$ cat src/rtl/noise_ctrl_pkg.sv
// Shared types and constants for the CDF noise generator sequencer.
// Holds the controller state encoding, sticky error codes and default sizes.
package noise_ctrl_pkg;

  localparam int DEPTH_DEF  = 128;
  localparam int DATA_W_DEF = 64;
  localparam int CNT_W_DEF  = 32;
  localparam int WDOG_W_DEF = 10;

  typedef enum logic [2:0] {
    ST_IDLE  = 3'd0,
    ST_LOAD  = 3'd1,
    ST_READY = 3'd2,
    ST_RUN   = 3'd3,
    ST_DONE  = 3'd4,
    ST_ERR   = 3'd5
  } state_e;

  localparam logic [1:0] ERR_NONE    = 2'd0;
  localparam logic [1:0] ERR_NONMONO = 2'd1;
  localparam logic [1:0] ERR_STALL   = 2'd2;
  localparam logic [1:0] ERR_ZEROLEN = 2'd3;

endpackage

$ cat src/rtl/noise_cdf_loader.sv
// Table-load datapath: indexes accepted CDF words, issues the registered RAM
// write one cycle after each handshake, and checks the table is non-decreasing.
module noise_cdf_loader
  import noise_ctrl_pkg::*;
#(
  parameter int DEPTH  = DEPTH_DEF,
  parameter int DATA_W = DATA_W_DEF,
  localparam int AW    = $clog2(DEPTH)
) (
  input  logic              clk,
  input  logic              rstn,
  input  logic              start_i,
  input  logic              accept_i,
  input  logic [DATA_W-1:0] cfg_data_i,
  output logic              tbl_we_o,
  output logic [AW-1:0]     tbl_addr_o,
  output logic [DATA_W-1:0] tbl_wdata_o,
  output logic              load_done_o,
  output logic              load_err_o
);

  localparam logic [AW-1:0] IDX_ONE  = {{(AW-1){1'b0}}, 1'b1};
  localparam logic [AW-1:0] IDX_LAST = AW'(DEPTH - 1);

  logic [AW-1:0]     idx_q;
  logic [DATA_W-1:0] prev_q;
  logic              bad_q;
  logic              bad_now_s;
  logic              tbl_we_q;
  logic [AW-1:0]     tbl_addr_q;
  logic [DATA_W-1:0] tbl_wdata_q;

  // Equal neighbours are legal (empty bin); only a strict decrease is an error.
  always_comb begin
    bad_now_s   = accept_i && (idx_q != {AW{1'b0}}) && (cfg_data_i < prev_q);
    load_done_o = accept_i && (idx_q == IDX_LAST);
    load_err_o  = bad_q | bad_now_s;
  end

  // Index, previous word, sticky monotonic flag and the registered write port.
  always_ff @(posedge clk or negedge rstn) begin
    if (!rstn) begin
      idx_q       <= {AW{1'b0}};
      prev_q      <= {DATA_W{1'b0}};
      bad_q       <= 1'b0;
      tbl_we_q    <= 1'b0;
      tbl_addr_q  <= {AW{1'b0}};
      tbl_wdata_q <= {DATA_W{1'b0}};
    end else begin
      tbl_we_q <= accept_i;
      if (start_i) begin
        idx_q <= {AW{1'b0}};
        bad_q <= 1'b0;
      end else if (accept_i) begin
        idx_q       <= idx_q + IDX_ONE;
        prev_q      <= cfg_data_i;
        bad_q       <= bad_q | bad_now_s;
        tbl_addr_q  <= idx_q;
        tbl_wdata_q <= cfg_data_i;
      end
    end
  end

  assign tbl_we_o    = tbl_we_q;
  assign tbl_addr_o  = tbl_addr_q;
  assign tbl_wdata_o = tbl_wdata_q;

endmodule

$ cat src/rtl/noise_gen_ctrl.sv
// Sequencer for the 128-bin CDF noise generator: table load, burst run with a
// stall watchdog, and sticky error reporting toward the host.
module noise_gen_ctrl
  import noise_ctrl_pkg::*;
#(
  parameter int DEPTH  = DEPTH_DEF,
  parameter int DATA_W = DATA_W_DEF,
  parameter int CNT_W  = CNT_W_DEF,
  parameter int WDOG_W = WDOG_W_DEF,
  localparam int AW    = $clog2(DEPTH)
) (
  input  logic              clk,
  input  logic              rstn,
  input  logic              load_start,
  input  logic              cfg_valid,
  output logic              cfg_ready,
  input  logic [DATA_W-1:0] cfg_data,
  input  logic              run_start,
  input  logic [CNT_W-1:0]  burst_len,
  input  logic              abort,
  output logic              tbl_we,
  output logic [AW-1:0]     tbl_addr,
  output logic [DATA_W-1:0] tbl_wdata,
  output logic              gen_en,
  input  logic              gen_valid,
  output logic              busy,
  output logic              table_ok,
  output logic              done,
  output logic [1:0]        err,
  output logic [CNT_W-1:0]  sample_cnt
);

  localparam logic [CNT_W-1:0]  CNT_ONE  = {{(CNT_W-1){1'b0}}, 1'b1};
  localparam logic [WDOG_W-1:0] WDOG_ONE = {{(WDOG_W-1){1'b0}}, 1'b1};

  state_e             state_q, state_d;
  logic               gen_en_q, gen_en_d;
  logic               table_ok_q, table_ok_d;
  logic               done_q, done_d;
  logic [1:0]         err_q, err_d;
  logic [CNT_W-1:0]   sample_cnt_q, sample_cnt_d;
  logic [CNT_W-1:0]   burst_q, burst_d;
  logic [WDOG_W-1:0]  wdog_q, wdog_d;
  logic [WDOG_W-1:0]  wdog_inc_s;
  logic               ld_start_s;
  logic               accept_s;
  logic               load_done_s;
  logic               load_err_s;

  // abort blocks the handshake in the same cycle so no word slips through.
  assign cfg_ready = (state_q == ST_LOAD) && !abort;
  assign accept_s  = cfg_valid && cfg_ready;
  assign busy      = (state_q == ST_LOAD) || (state_q == ST_RUN);

  noise_cdf_loader #(
    .DEPTH  (DEPTH),
    .DATA_W (DATA_W)
  ) u_loader (
    .clk         (clk),
    .rstn        (rstn),
    .start_i     (ld_start_s),
    .accept_i    (accept_s),
    .cfg_data_i  (cfg_data),
    .tbl_we_o    (tbl_we),
    .tbl_addr_o  (tbl_addr),
    .tbl_wdata_o (tbl_wdata),
    .load_done_o (load_done_s),
    .load_err_o  (load_err_s)
  );

  // Next-state and next-output decode; abort overrides every other event.
  always_comb begin
    state_d      = state_q;
    gen_en_d     = gen_en_q;
    table_ok_d   = table_ok_q;
    done_d       = 1'b0;
    err_d        = err_q;
    sample_cnt_d = sample_cnt_q;
    burst_d      = burst_q;
    wdog_d       = wdog_q;
    ld_start_s   = 1'b0;
    wdog_inc_s   = wdog_q + WDOG_ONE;

    if (abort) begin
      state_d    = ST_IDLE;
      gen_en_d   = 1'b0;
      table_ok_d = 1'b0;
    end else begin
      case (state_q)
        ST_IDLE, ST_ERR: begin
          if (load_start) begin
            state_d    = ST_LOAD;
            err_d      = ERR_NONE;
            table_ok_d = 1'b0;
            ld_start_s = 1'b1;
          end else begin
            state_d = state_q;
          end
        end
        ST_LOAD: begin
          if (load_err_s) begin
            err_d = ERR_NONMONO;
          end else begin
            err_d = err_q;
          end
          if (load_done_s) begin
            if (load_err_s) begin
              state_d    = ST_ERR;
              table_ok_d = 1'b0;
            end else begin
              state_d    = ST_READY;
              table_ok_d = 1'b1;
            end
          end else begin
            state_d = ST_LOAD;
          end
        end
        ST_READY, ST_DONE: begin
          if (load_start) begin
            state_d    = ST_LOAD;
            err_d      = ERR_NONE;
            table_ok_d = 1'b0;
            ld_start_s = 1'b1;
          end else if (run_start) begin
            if (burst_len == {CNT_W{1'b0}}) begin
              state_d    = ST_ERR;
              err_d      = ERR_ZEROLEN;
              table_ok_d = 1'b0;
            end else begin
              state_d      = ST_RUN;
              burst_d      = burst_len;
              sample_cnt_d = {CNT_W{1'b0}};
              wdog_d       = {WDOG_W{1'b0}};
              gen_en_d     = 1'b1;
            end
          end else begin
            state_d = state_q;
          end
        end
        ST_RUN: begin
          if (gen_valid) begin
            sample_cnt_d = sample_cnt_q + CNT_ONE;
            wdog_d       = {WDOG_W{1'b0}};
            if (sample_cnt_q == (burst_q - CNT_ONE)) begin
              state_d  = ST_DONE;
              gen_en_d = 1'b0;
              done_d   = 1'b1;
            end else begin
              state_d = ST_RUN;
            end
          end else begin
            wdog_d = wdog_inc_s;
            if (wdog_inc_s == {WDOG_W{1'b1}}) begin
              state_d    = ST_ERR;
              err_d      = ERR_STALL;
              gen_en_d   = 1'b0;
              table_ok_d = 1'b0;
            end else begin
              state_d = ST_RUN;
            end
          end
        end
        default: begin
          state_d    = ST_IDLE;
          gen_en_d   = 1'b0;
          table_ok_d = 1'b0;
        end
      endcase
    end
  end

  // State and registered-output flops.
  always_ff @(posedge clk or negedge rstn) begin
    if (!rstn) begin
      state_q      <= ST_IDLE;
      gen_en_q     <= 1'b0;
      table_ok_q   <= 1'b0;
      done_q       <= 1'b0;
      err_q        <= ERR_NONE;
      sample_cnt_q <= {CNT_W{1'b0}};
      burst_q      <= {CNT_W{1'b0}};
      wdog_q       <= {WDOG_W{1'b0}};
    end else begin
      state_q      <= state_d;
      gen_en_q     <= gen_en_d;
      table_ok_q   <= table_ok_d;
      done_q       <= done_d;
      err_q        <= err_d;
      sample_cnt_q <= sample_cnt_d;
      burst_q      <= burst_d;
      wdog_q       <= wdog_d;
    end
  end

  assign gen_en     = gen_en_q;
  assign table_ok   = table_ok_q;
  assign done       = done_q;
  assign err        = err_q;
  assign sample_cnt = sample_cnt_q;

endmodule
$ cat config.mk
export PLATFORM = asap7
export DESIGN_NAME = noise_gen_ctrl
export DESIGN_NICKNAME = d
export VERILOG_FILES = /design/src/rtl/noise_ctrl_pkg.sv /design/src/rtl/noise_cdf_loader.sv /design/src/rtl/noise_gen_ctrl.sv
export SDC_FILE = /design/constraint.sdc
export NUM_CORES = 1
export LEC_CHECK = 0
export ABC_AREA = 1
export ABC_CLOCK_PERIOD_IN_PS = 400
export BUFFER_PORTS_ARGS = -buffer_cell BUFx2_ASAP7_75t_R
export CORE_MARGIN = 1
export CORE_UTILIZATION = 30
export CORNER = TC
export CTS_BUF_LIST = BUFx8_ASAP7_75t_R BUFx16f_ASAP7_75t_R
export DETAILED_ROUTE_END_ITERATION = 10
export PLACE_DENSITY = 0.53
export SLEW_MARGIN = 30
export SYNTH_ARGS = -nofsm -noshare
export SYNTH_HDL_FRONTEND = slang
export SYNTH_SLANG_ARGS = --single-unit
$ cat constraint.sdc
# times in ps, capacitances in fF
create_clock -name clk -period 400 [get_ports clk]
set_input_delay 80 -clock clk [delete_from_list [all_inputs] [get_ports clk]]
set_output_delay 80 -clock clk [all_outputs]
set_load 2 [all_outputs]
==> out/results.txt, run 1 <==
Synth warnings: 1
Clock Path Buffers: 2
Die Y: 26.1 um
Clk_skew: 7.83 ps
Vias per cell: 6.45
Worst-Skew Late Latency: 83 ps
I/O pin count: 214
R2r endpoint: gen_en
HPWL after detailed placement: 3410 um
Count of different cell masters after synthesis: 42
Largest net degree at the start of global routing: 112
Fin area: 213 sq um
Tightest Pin Transition: 122 ps
Antenna fix cells: 0
Grt ovf: 0
Reg2Reg Depth: 13
Area growth, synth to finish: 22.2%
Die area: 682 sq um
Syn avg cell area: 0.127 sq um
Layout Utilization: 0.373
Initial Util: 0.305
Clock Tree Root: BUFx8
Max VDD drop: 3.18 mV
RSZ-0062 raised after global routing: false
Fin. max-slew vios: 0
Synthesized area: 174 sq um
DRC violations left: 0
CTS tree: built
Final net count: 1893
#FFs+latches synth: 162
CP Data Required Time: 459 ps
First-pass GRT wire length: 6410 um
Fraction of layout cells with a size suffix above 1: 0.295
CP Data Arrival Time: 443 ps
Hold Path Class: in -> async
Filler instances: 2867
Vias in the first global route: 12000
Wire length per cell: 2.14 um
PD cells: 7950 nW/um^2
Clock buffer count from CTS: 17
Sum Neg Setup Slack: 0 ps
Crit path max fanout: 4
Final setup fails: 0
Sequential share of the synthesized area: 0.352
Die span in x: 26.1 um
Vias: 12800
Row count: 88
Fin crit share: 0.960
Placer congestion estimate: 0.578
Reg2reg start: burst_q[1]
CP Launch Type: register
DRT Pass-1 Iters: 4
Max_cap viols: 0
Hold Fails Final Rpt: 0
Worst-path clk slew: 14 ps
Drt initial violations: 309
Max_slew headroom: 0.617
FMAX: 2600 MHz
Dominant cell type by area after synthesis: DFFASRHQNx1
Outcome: complete, no violations
IO buf count: 213
Tot GR Track Use: 0.0758
Post-synth top area share: 0.352
Placed cell area: 205 sq um
WL final: 4230 um
H-Tree Depth: 4
Leak: 164 nW
WS Path Type: reg -> reg
Synth area leaders: DFFASRHQNx1 35%, NOR2x1 9.6%, NAND2x1 8.3%
Worst R2R Setup Slack: 16 ps
Number of nets with antenna violations after routing: 0
Tmin final: 384 ps
Crit. End Element: register
Clk sinks: 162
Syn Inst Count: 1368
Core area: 571 sq um
synthesized netlist by cell type, drive strengths merged:
| master | count |
|---|---|
| INV | 224 |
| NOR2 | 198 |
| NAND2 | 172 |
| DFFASRHQN | 162 |
| AO21 | 131 |
| AND3 | 67 |
| XOR2 | 65 |
| AND2 | 45 |
| OAI21 | 41 |
| AOI21 | 38 |
| BUF | 35 |
| NAND3 | 32 |
| OA21 | 27 |
| NOR3 | 25 |
| MAJ | 20 |
| XNOR2 | 17 |
| OR4 | 12 |
| OR3 | 11 |
| OR2 | 9 |
| AND4 | 8 |
| AO22 | 7 |
| AOI211 | 5 |
| OA22 | 5 |
| AO32 | 3 |
| AND5 | 2 |
| OAI22 | 2 |
| AO221 | 1 |
| AOI22 | 1 |
| OA211 | 1 |
| OR5 | 1 |
| TIEHI | 1 |
how the worst max path moves through the flow:
stage | start | to | slack, ps | depth (start not counted)
after global placement | cfg_data[62] | err[1] | 4 | 13
after CTS | burst_q[6] | gen_en | 9 | 12
final | burst_q[1] | gen_en | 16 | 13
after detailed placement | cfg_data[62] | err[1] | 3 | 13
after global routing | burst_q[1] | state_q[1] | 0.5 | 13
after floorplan | burst_q[8] | gen_en | 20 | 14
routing by layer:
metal	vias to the layer above	GRT usage	wire [um]
M3	574	0.146	2000
M2	7034	0.174	1690
M5	2	0.0235	172
M6	0	0	1
M7	-	0	0
M4	139	0.0281	361
M1	5025	-	-
repair_timing:
item                       CTS  global route
setup endpoints to repair    0             4
setup buffers                0             1
hold buffers                 0             0
resized for setup            0             2
sequential cells by signal (all words and copies together) (netlist names), 2 cells and up:
name	flops
u_loader.tbl_wdata_o	64
burst_q	32
sample_cnt	32
wdog_q	10
u_loader.idx_q	7
u_loader.tbl_addr_o	7
state_q	3
err	2
final cells by class:
| cell class | count | area, sq um | area share |
|---|---|---|---|
| Multi-Input combinational cell | 946 | 100 | 0.470 |
| Sequential cell | 162 | 61.4 | 0.288 |
| Timing Repair Buffer | 277 | 22.3 | 0.105 |
| Inverter | 224 | 9.99 | 0.0469 |
| Tie cell | 162 | 7.09 | 0.0333 |
| Clock buffer | 17 | 5.31 | 0.0249 |
| Tap cell | 176 | 5.13 | 0.0241 |
| Clock inverter | 15 | 1.55 | 0.00726 |
metrics by stage:
| step | setup WS, ps | hold WS, ps | power (mW) | cells |
|---|---|---|---|---|
| 4_1_cts | 8.64 | 10.9 | 1.71 | 1976 |
| 2_1_floorplan | 20.0 | 55.1 | 1.00 | 1529 |
| 3_3_place_gp | 4.28 | 58.8 | 1.17 | 1944 |
| 3_5_place_dp | 2.95 | 59.1 | 1.17 | 1944 |
| 5_1_grt | 0.545 | 11.6 | 1.76 | 1979 |
| 6_report | 16.1 | 17.2 | 1.69 | 1979 |
layout by cell type (no fill, tap or decap), types with 3 or more instances in the layout:
master | synthesis | final
MAJx2 | 20 | 20
AOI21x1 | 38 | 38
BUFx3 | 4 | 55
INVx2 | 9 | 13
OR3x1 | 11 | 11
AND4x1 | 8 | 8
OR4x1 | 12 | 12
NAND3x2 | 3 | 3
NOR3x1 | 22 | 22
DFFASRHQNx1 | 162 | 162
NAND2x2 | 7 | 9
TIEHIx1 | 1 | 162
AO21x1 | 131 | 131
BUFx6f | 3 | 6
INVx1 | 213 | 213
XNOR2x2 | 17 | 17
BUFx16f | 0 | 16
AO32x1 | 3 | 3
INVx3 | 2 | 4
NOR2x1 | 191 | 191
XOR2x2 | 64 | 64
AOI211x1 | 5 | 5
OAI21x1 | 41 | 41
NAND3x1 | 29 | 29
BUFx2 | 28 | 212
AND2x2 | 43 | 43
OA21x2 | 27 | 27
NAND2x1 | 165 | 163
NOR3x2 | 3 | 3
OA22x2 | 5 | 5
INVx6 | 0 | 4
OR2x2 | 9 | 9
AO22x1 | 7 | 7
NOR2x2 | 7 | 7
AND3x1 | 66 | 66
report_power, final:
group | switching, mW | internal, mW
Combinational | 0.296 | 0.304
Clock | 0.230 | 0.301
Sequential | 0.0969 | 0.464
worst max-delay path, stage by stage, from the launching register on:
cell and delay, ps:
DFFASRHQNx1 70, NAND2x2 27, NOR2x2 25, NAND2x2 21, BUFx3 25, NOR3x1 21, NAND2x1 16, XOR2x2 31
XOR2x2 27, NAND2x1 23, NOR3x2 22, NAND2x1 22, AOI21x1 13, OAI21x1 14
cell families after synthesis:
family          synth area share
compound gates             0.155
xor+xnor                  0.0755
fa+ha+maj                 0.0151
buf+inv                   0.0735
flops                      0.352
other cells             0.000251
simple gates               0.329
(Power assumes the default switching activity.)
==> run 2: changes to the inputs <==
--- a/config.mk
+++ b/config.mk
@@ -11,7 +11,6 @@
 export CORE_MARGIN = 1
 export CORE_UTILIZATION = 30
 export CORNER = TC
-export CTS_BUF_LIST = BUFx8_ASAP7_75t_R BUFx16f_ASAP7_75t_R
 export DETAILED_ROUTE_END_ITERATION = 10
 export PLACE_DENSITY = 0.53
 export SLEW_MARGIN = 30
==> run 2 against run 1 <==
  * Clock skew barely moved
  * Global-route usage about the same
  * Count of clock-buffer cells in the layout increased by 4
  * Clock power grew 7.3%
  * Combinational power about the same
  * Largest cell class unchanged
==> out/results.txt, run 2 (synthesis gave the netlist of run 1 again) <==
PD cells: 8110 nW/um^2 (+2.0%)
CP startpoint: burst_q[1]
Area growth, synth to finish: 22.5%
WS Path Type: reg -> reg
RSZ-0062 raised after global routing: false
HPWL after detailed placement: 3410 um (unchanged)
Post-Place Setup Slack: 2.95 ps (unchanged)
Row count: 88 (unchanged)
CP Data Required Time: 459 ps (about the same)
Tightest Pin Transition: 121 ps (-1.02 ps)
Final setup fails: 0 (unchanged)
Worst-Skew Late Latency: 83 ps (about the same)
CP Launch Type: register
Vias in the first global route: 12000 (-0.025%)
Clock Tree Root: BUFx8
DRT Pass-1 Iters: 4 (unchanged)
Largest net degree at the start of global routing: 112 (unchanged)
Clock buffer count from CTS: 17 (unchanged)
Slowest stage cell, crit path: DFFASRHQNx1
Vias: 12700 (-0.21%)
Crit-path most repeated cell: NAND2x1
Final net count: 1893 (unchanged)
Hold Fails Final Rpt: 0 (unchanged)
Outcome: complete, no violations
Antenna fix cells: 0 (unchanged)
Max reg flops: 64 (unchanged)
CTS hold repair buffers: 0 (unchanged)
Sum Neg Setup Slack: 0 ps (unchanged)
Fin crit share: 0.960 (about the same)
Grt ovf: 0 (unchanged)
Wire length per cell: 2.13 um (-0.14%)
IO buf count: 213 (unchanged)
First-pass GRT wire length: 6410 um (about the same)
Most common cell after layout, fill and taps aside: INVx1
Leak: 165 nW (+0.62%)
Die area: 682 sq um (unchanged)
CTS tree: built
Placer congestion estimate: 0.578 (unchanged)
Max_cap viols: 0 (unchanged)
Layout Utilization: 0.374 (+0.00102)
CP max stage delay: 70 ps (about the same)
Tmin final: 384 ps (+0.0100 ps)
Fin. max-slew vios: 0 (unchanged)
Clock Path Buffers: 2 (unchanged)
Crit path max fanout: 4 (unchanged)
H-Tree Depth: 4 (unchanged)
Number of nets with antenna violations after routing: 0 (unchanged)
WL final: 4220 um (-0.14%)
I/O pin count: 214 (unchanged)
Max VDD drop: 3.69 mV (+16%)
Fin area: 214 sq um (+0.27%)
CP Data Arrival Time: 443 ps (about the same)
Final Power: 1.73 mW (+2.3%)
Filler instances: 2866 (-0.035%)
Vias per cell: 6.44 (-0.21%)
Die Y: 26.1 um (unchanged)
FMAX: 2600 MHz (about the same)
Core area: 571 sq um (unchanged)
Clk_skew: 7.83 ps (-0.000510 ps)
Die span in x: 26.1 um (unchanged)
DRC violations left: 0 (unchanged)
Tot GR Track Use: 0.0758 (about the same)
Worst-path clk slew: 14 ps (about the same)
Setup WS post-layout: 16.1 ps (-0.0100 ps)
Fraction of layout cells with a size suffix above 1: 0.295 (unchanged)
Crit. End Element: register
Clk sinks: 162 (unchanged)
Hold Path Class: in -> async
Most frequent cells in the layout: 213 x INVx1, 212 x BUFx2, 191 x NOR2x1, 163 x NAND2x1
Drt initial violations: 289 (-6.5%)
Placed cell area: 205 sq um (unchanged)
Max_slew headroom: 0.621 (+0.00320)
Initial Util: 0.305 (unchanged)
Critical-path cell list: NAND2x2, NOR2x2, NAND2x2, BUFx3, NOR3x1, NAND2x1, XOR2x2, XOR2x2, NAND2x1, NOR3x2, NAND2x1, AOI21x1, OAI21x1
Reg2reg start: burst_q[1]
==> run 2: final cells by class <==
type	instances	area, sq um	area share
clock buffer	21	6.12	0.0287
timing repair buffer	277	22.3	0.105
tap	176	5.13	0.0240
multi-input combinational	946	100	0.469
sequential	162	61.4	0.288
tie	162	7.09	0.0332
inverter	224	9.99	0.0468
clock inverter	11	1.31	0.00614
==> run 2: path summary, 6_finish.rpt <==
kind	end	slack, ps	cells past startpoint
worst max-delay path	gen_en	16	13
worst min-delay path	u_loader.tbl_wdata_o[10]	17	1
worst max register to register	gen_en	16	13
worst min register to register	wdog_q[3]	58	1
max in group asynchronous	burst_q[10]	274	2
min in group clk	burst_q[12]	19	2
==> run 2: worst max-delay path: cells and delay by family, from the launching register on <==
family | cells | cell delay (ps)
XOR/XNOR | 2 | 58
buffers and inverters | 1 | 25
flip-flops | 1 | 70
AND/OR/NAND/NOR | 8 | 177
AO/OA/AOI/OAI | 2 | 27
==> run 2: metrics by stage <==
step | hold slack [ps] | cells
3_5_place_dp | 59.1 | 1944
5_1_grt | 11.6 | 1979
3_3_place_gp | 58.8 | 1944
2_1_floorplan | 55.1 | 1529
6_report | 16.9 | 1979
4_1_cts | 10.9 | 1976
==> run 2: report_power, final <==
group | total, mW | switching [mW] | internal (mW)
Clock | 0.570 | 0.230 | 0.340
Combinational | 0.601 | 0.296 | 0.304
Sequential | 0.561 | 0.0970 | 0.464
Total | 1.73 | 0.623 | 1.11
==> run 2: per-layer routing <==
metal | routed length (um) | share of wire | vias up | global-route usage
M6 | 1 | 0.00024 | 0 | 0
M2 | 1690 | 0.40 | 7021 | 0.174
M3 | 2000 | 0.47 | 560 | 0.146
M4 | 354 | 0.084 | 139 | 0.0281
M5 | 172 | 0.041 | 2 | 0.0235
M7 | 0 | 0 | - | 0
M1 | - | - | 5025 | -
==> run 2: timing repair <==
action | CTS | global route
setup buffers | 0 | 1
resized for setup | 0 | 2
endpoints found under the setup margin | 0 | 4
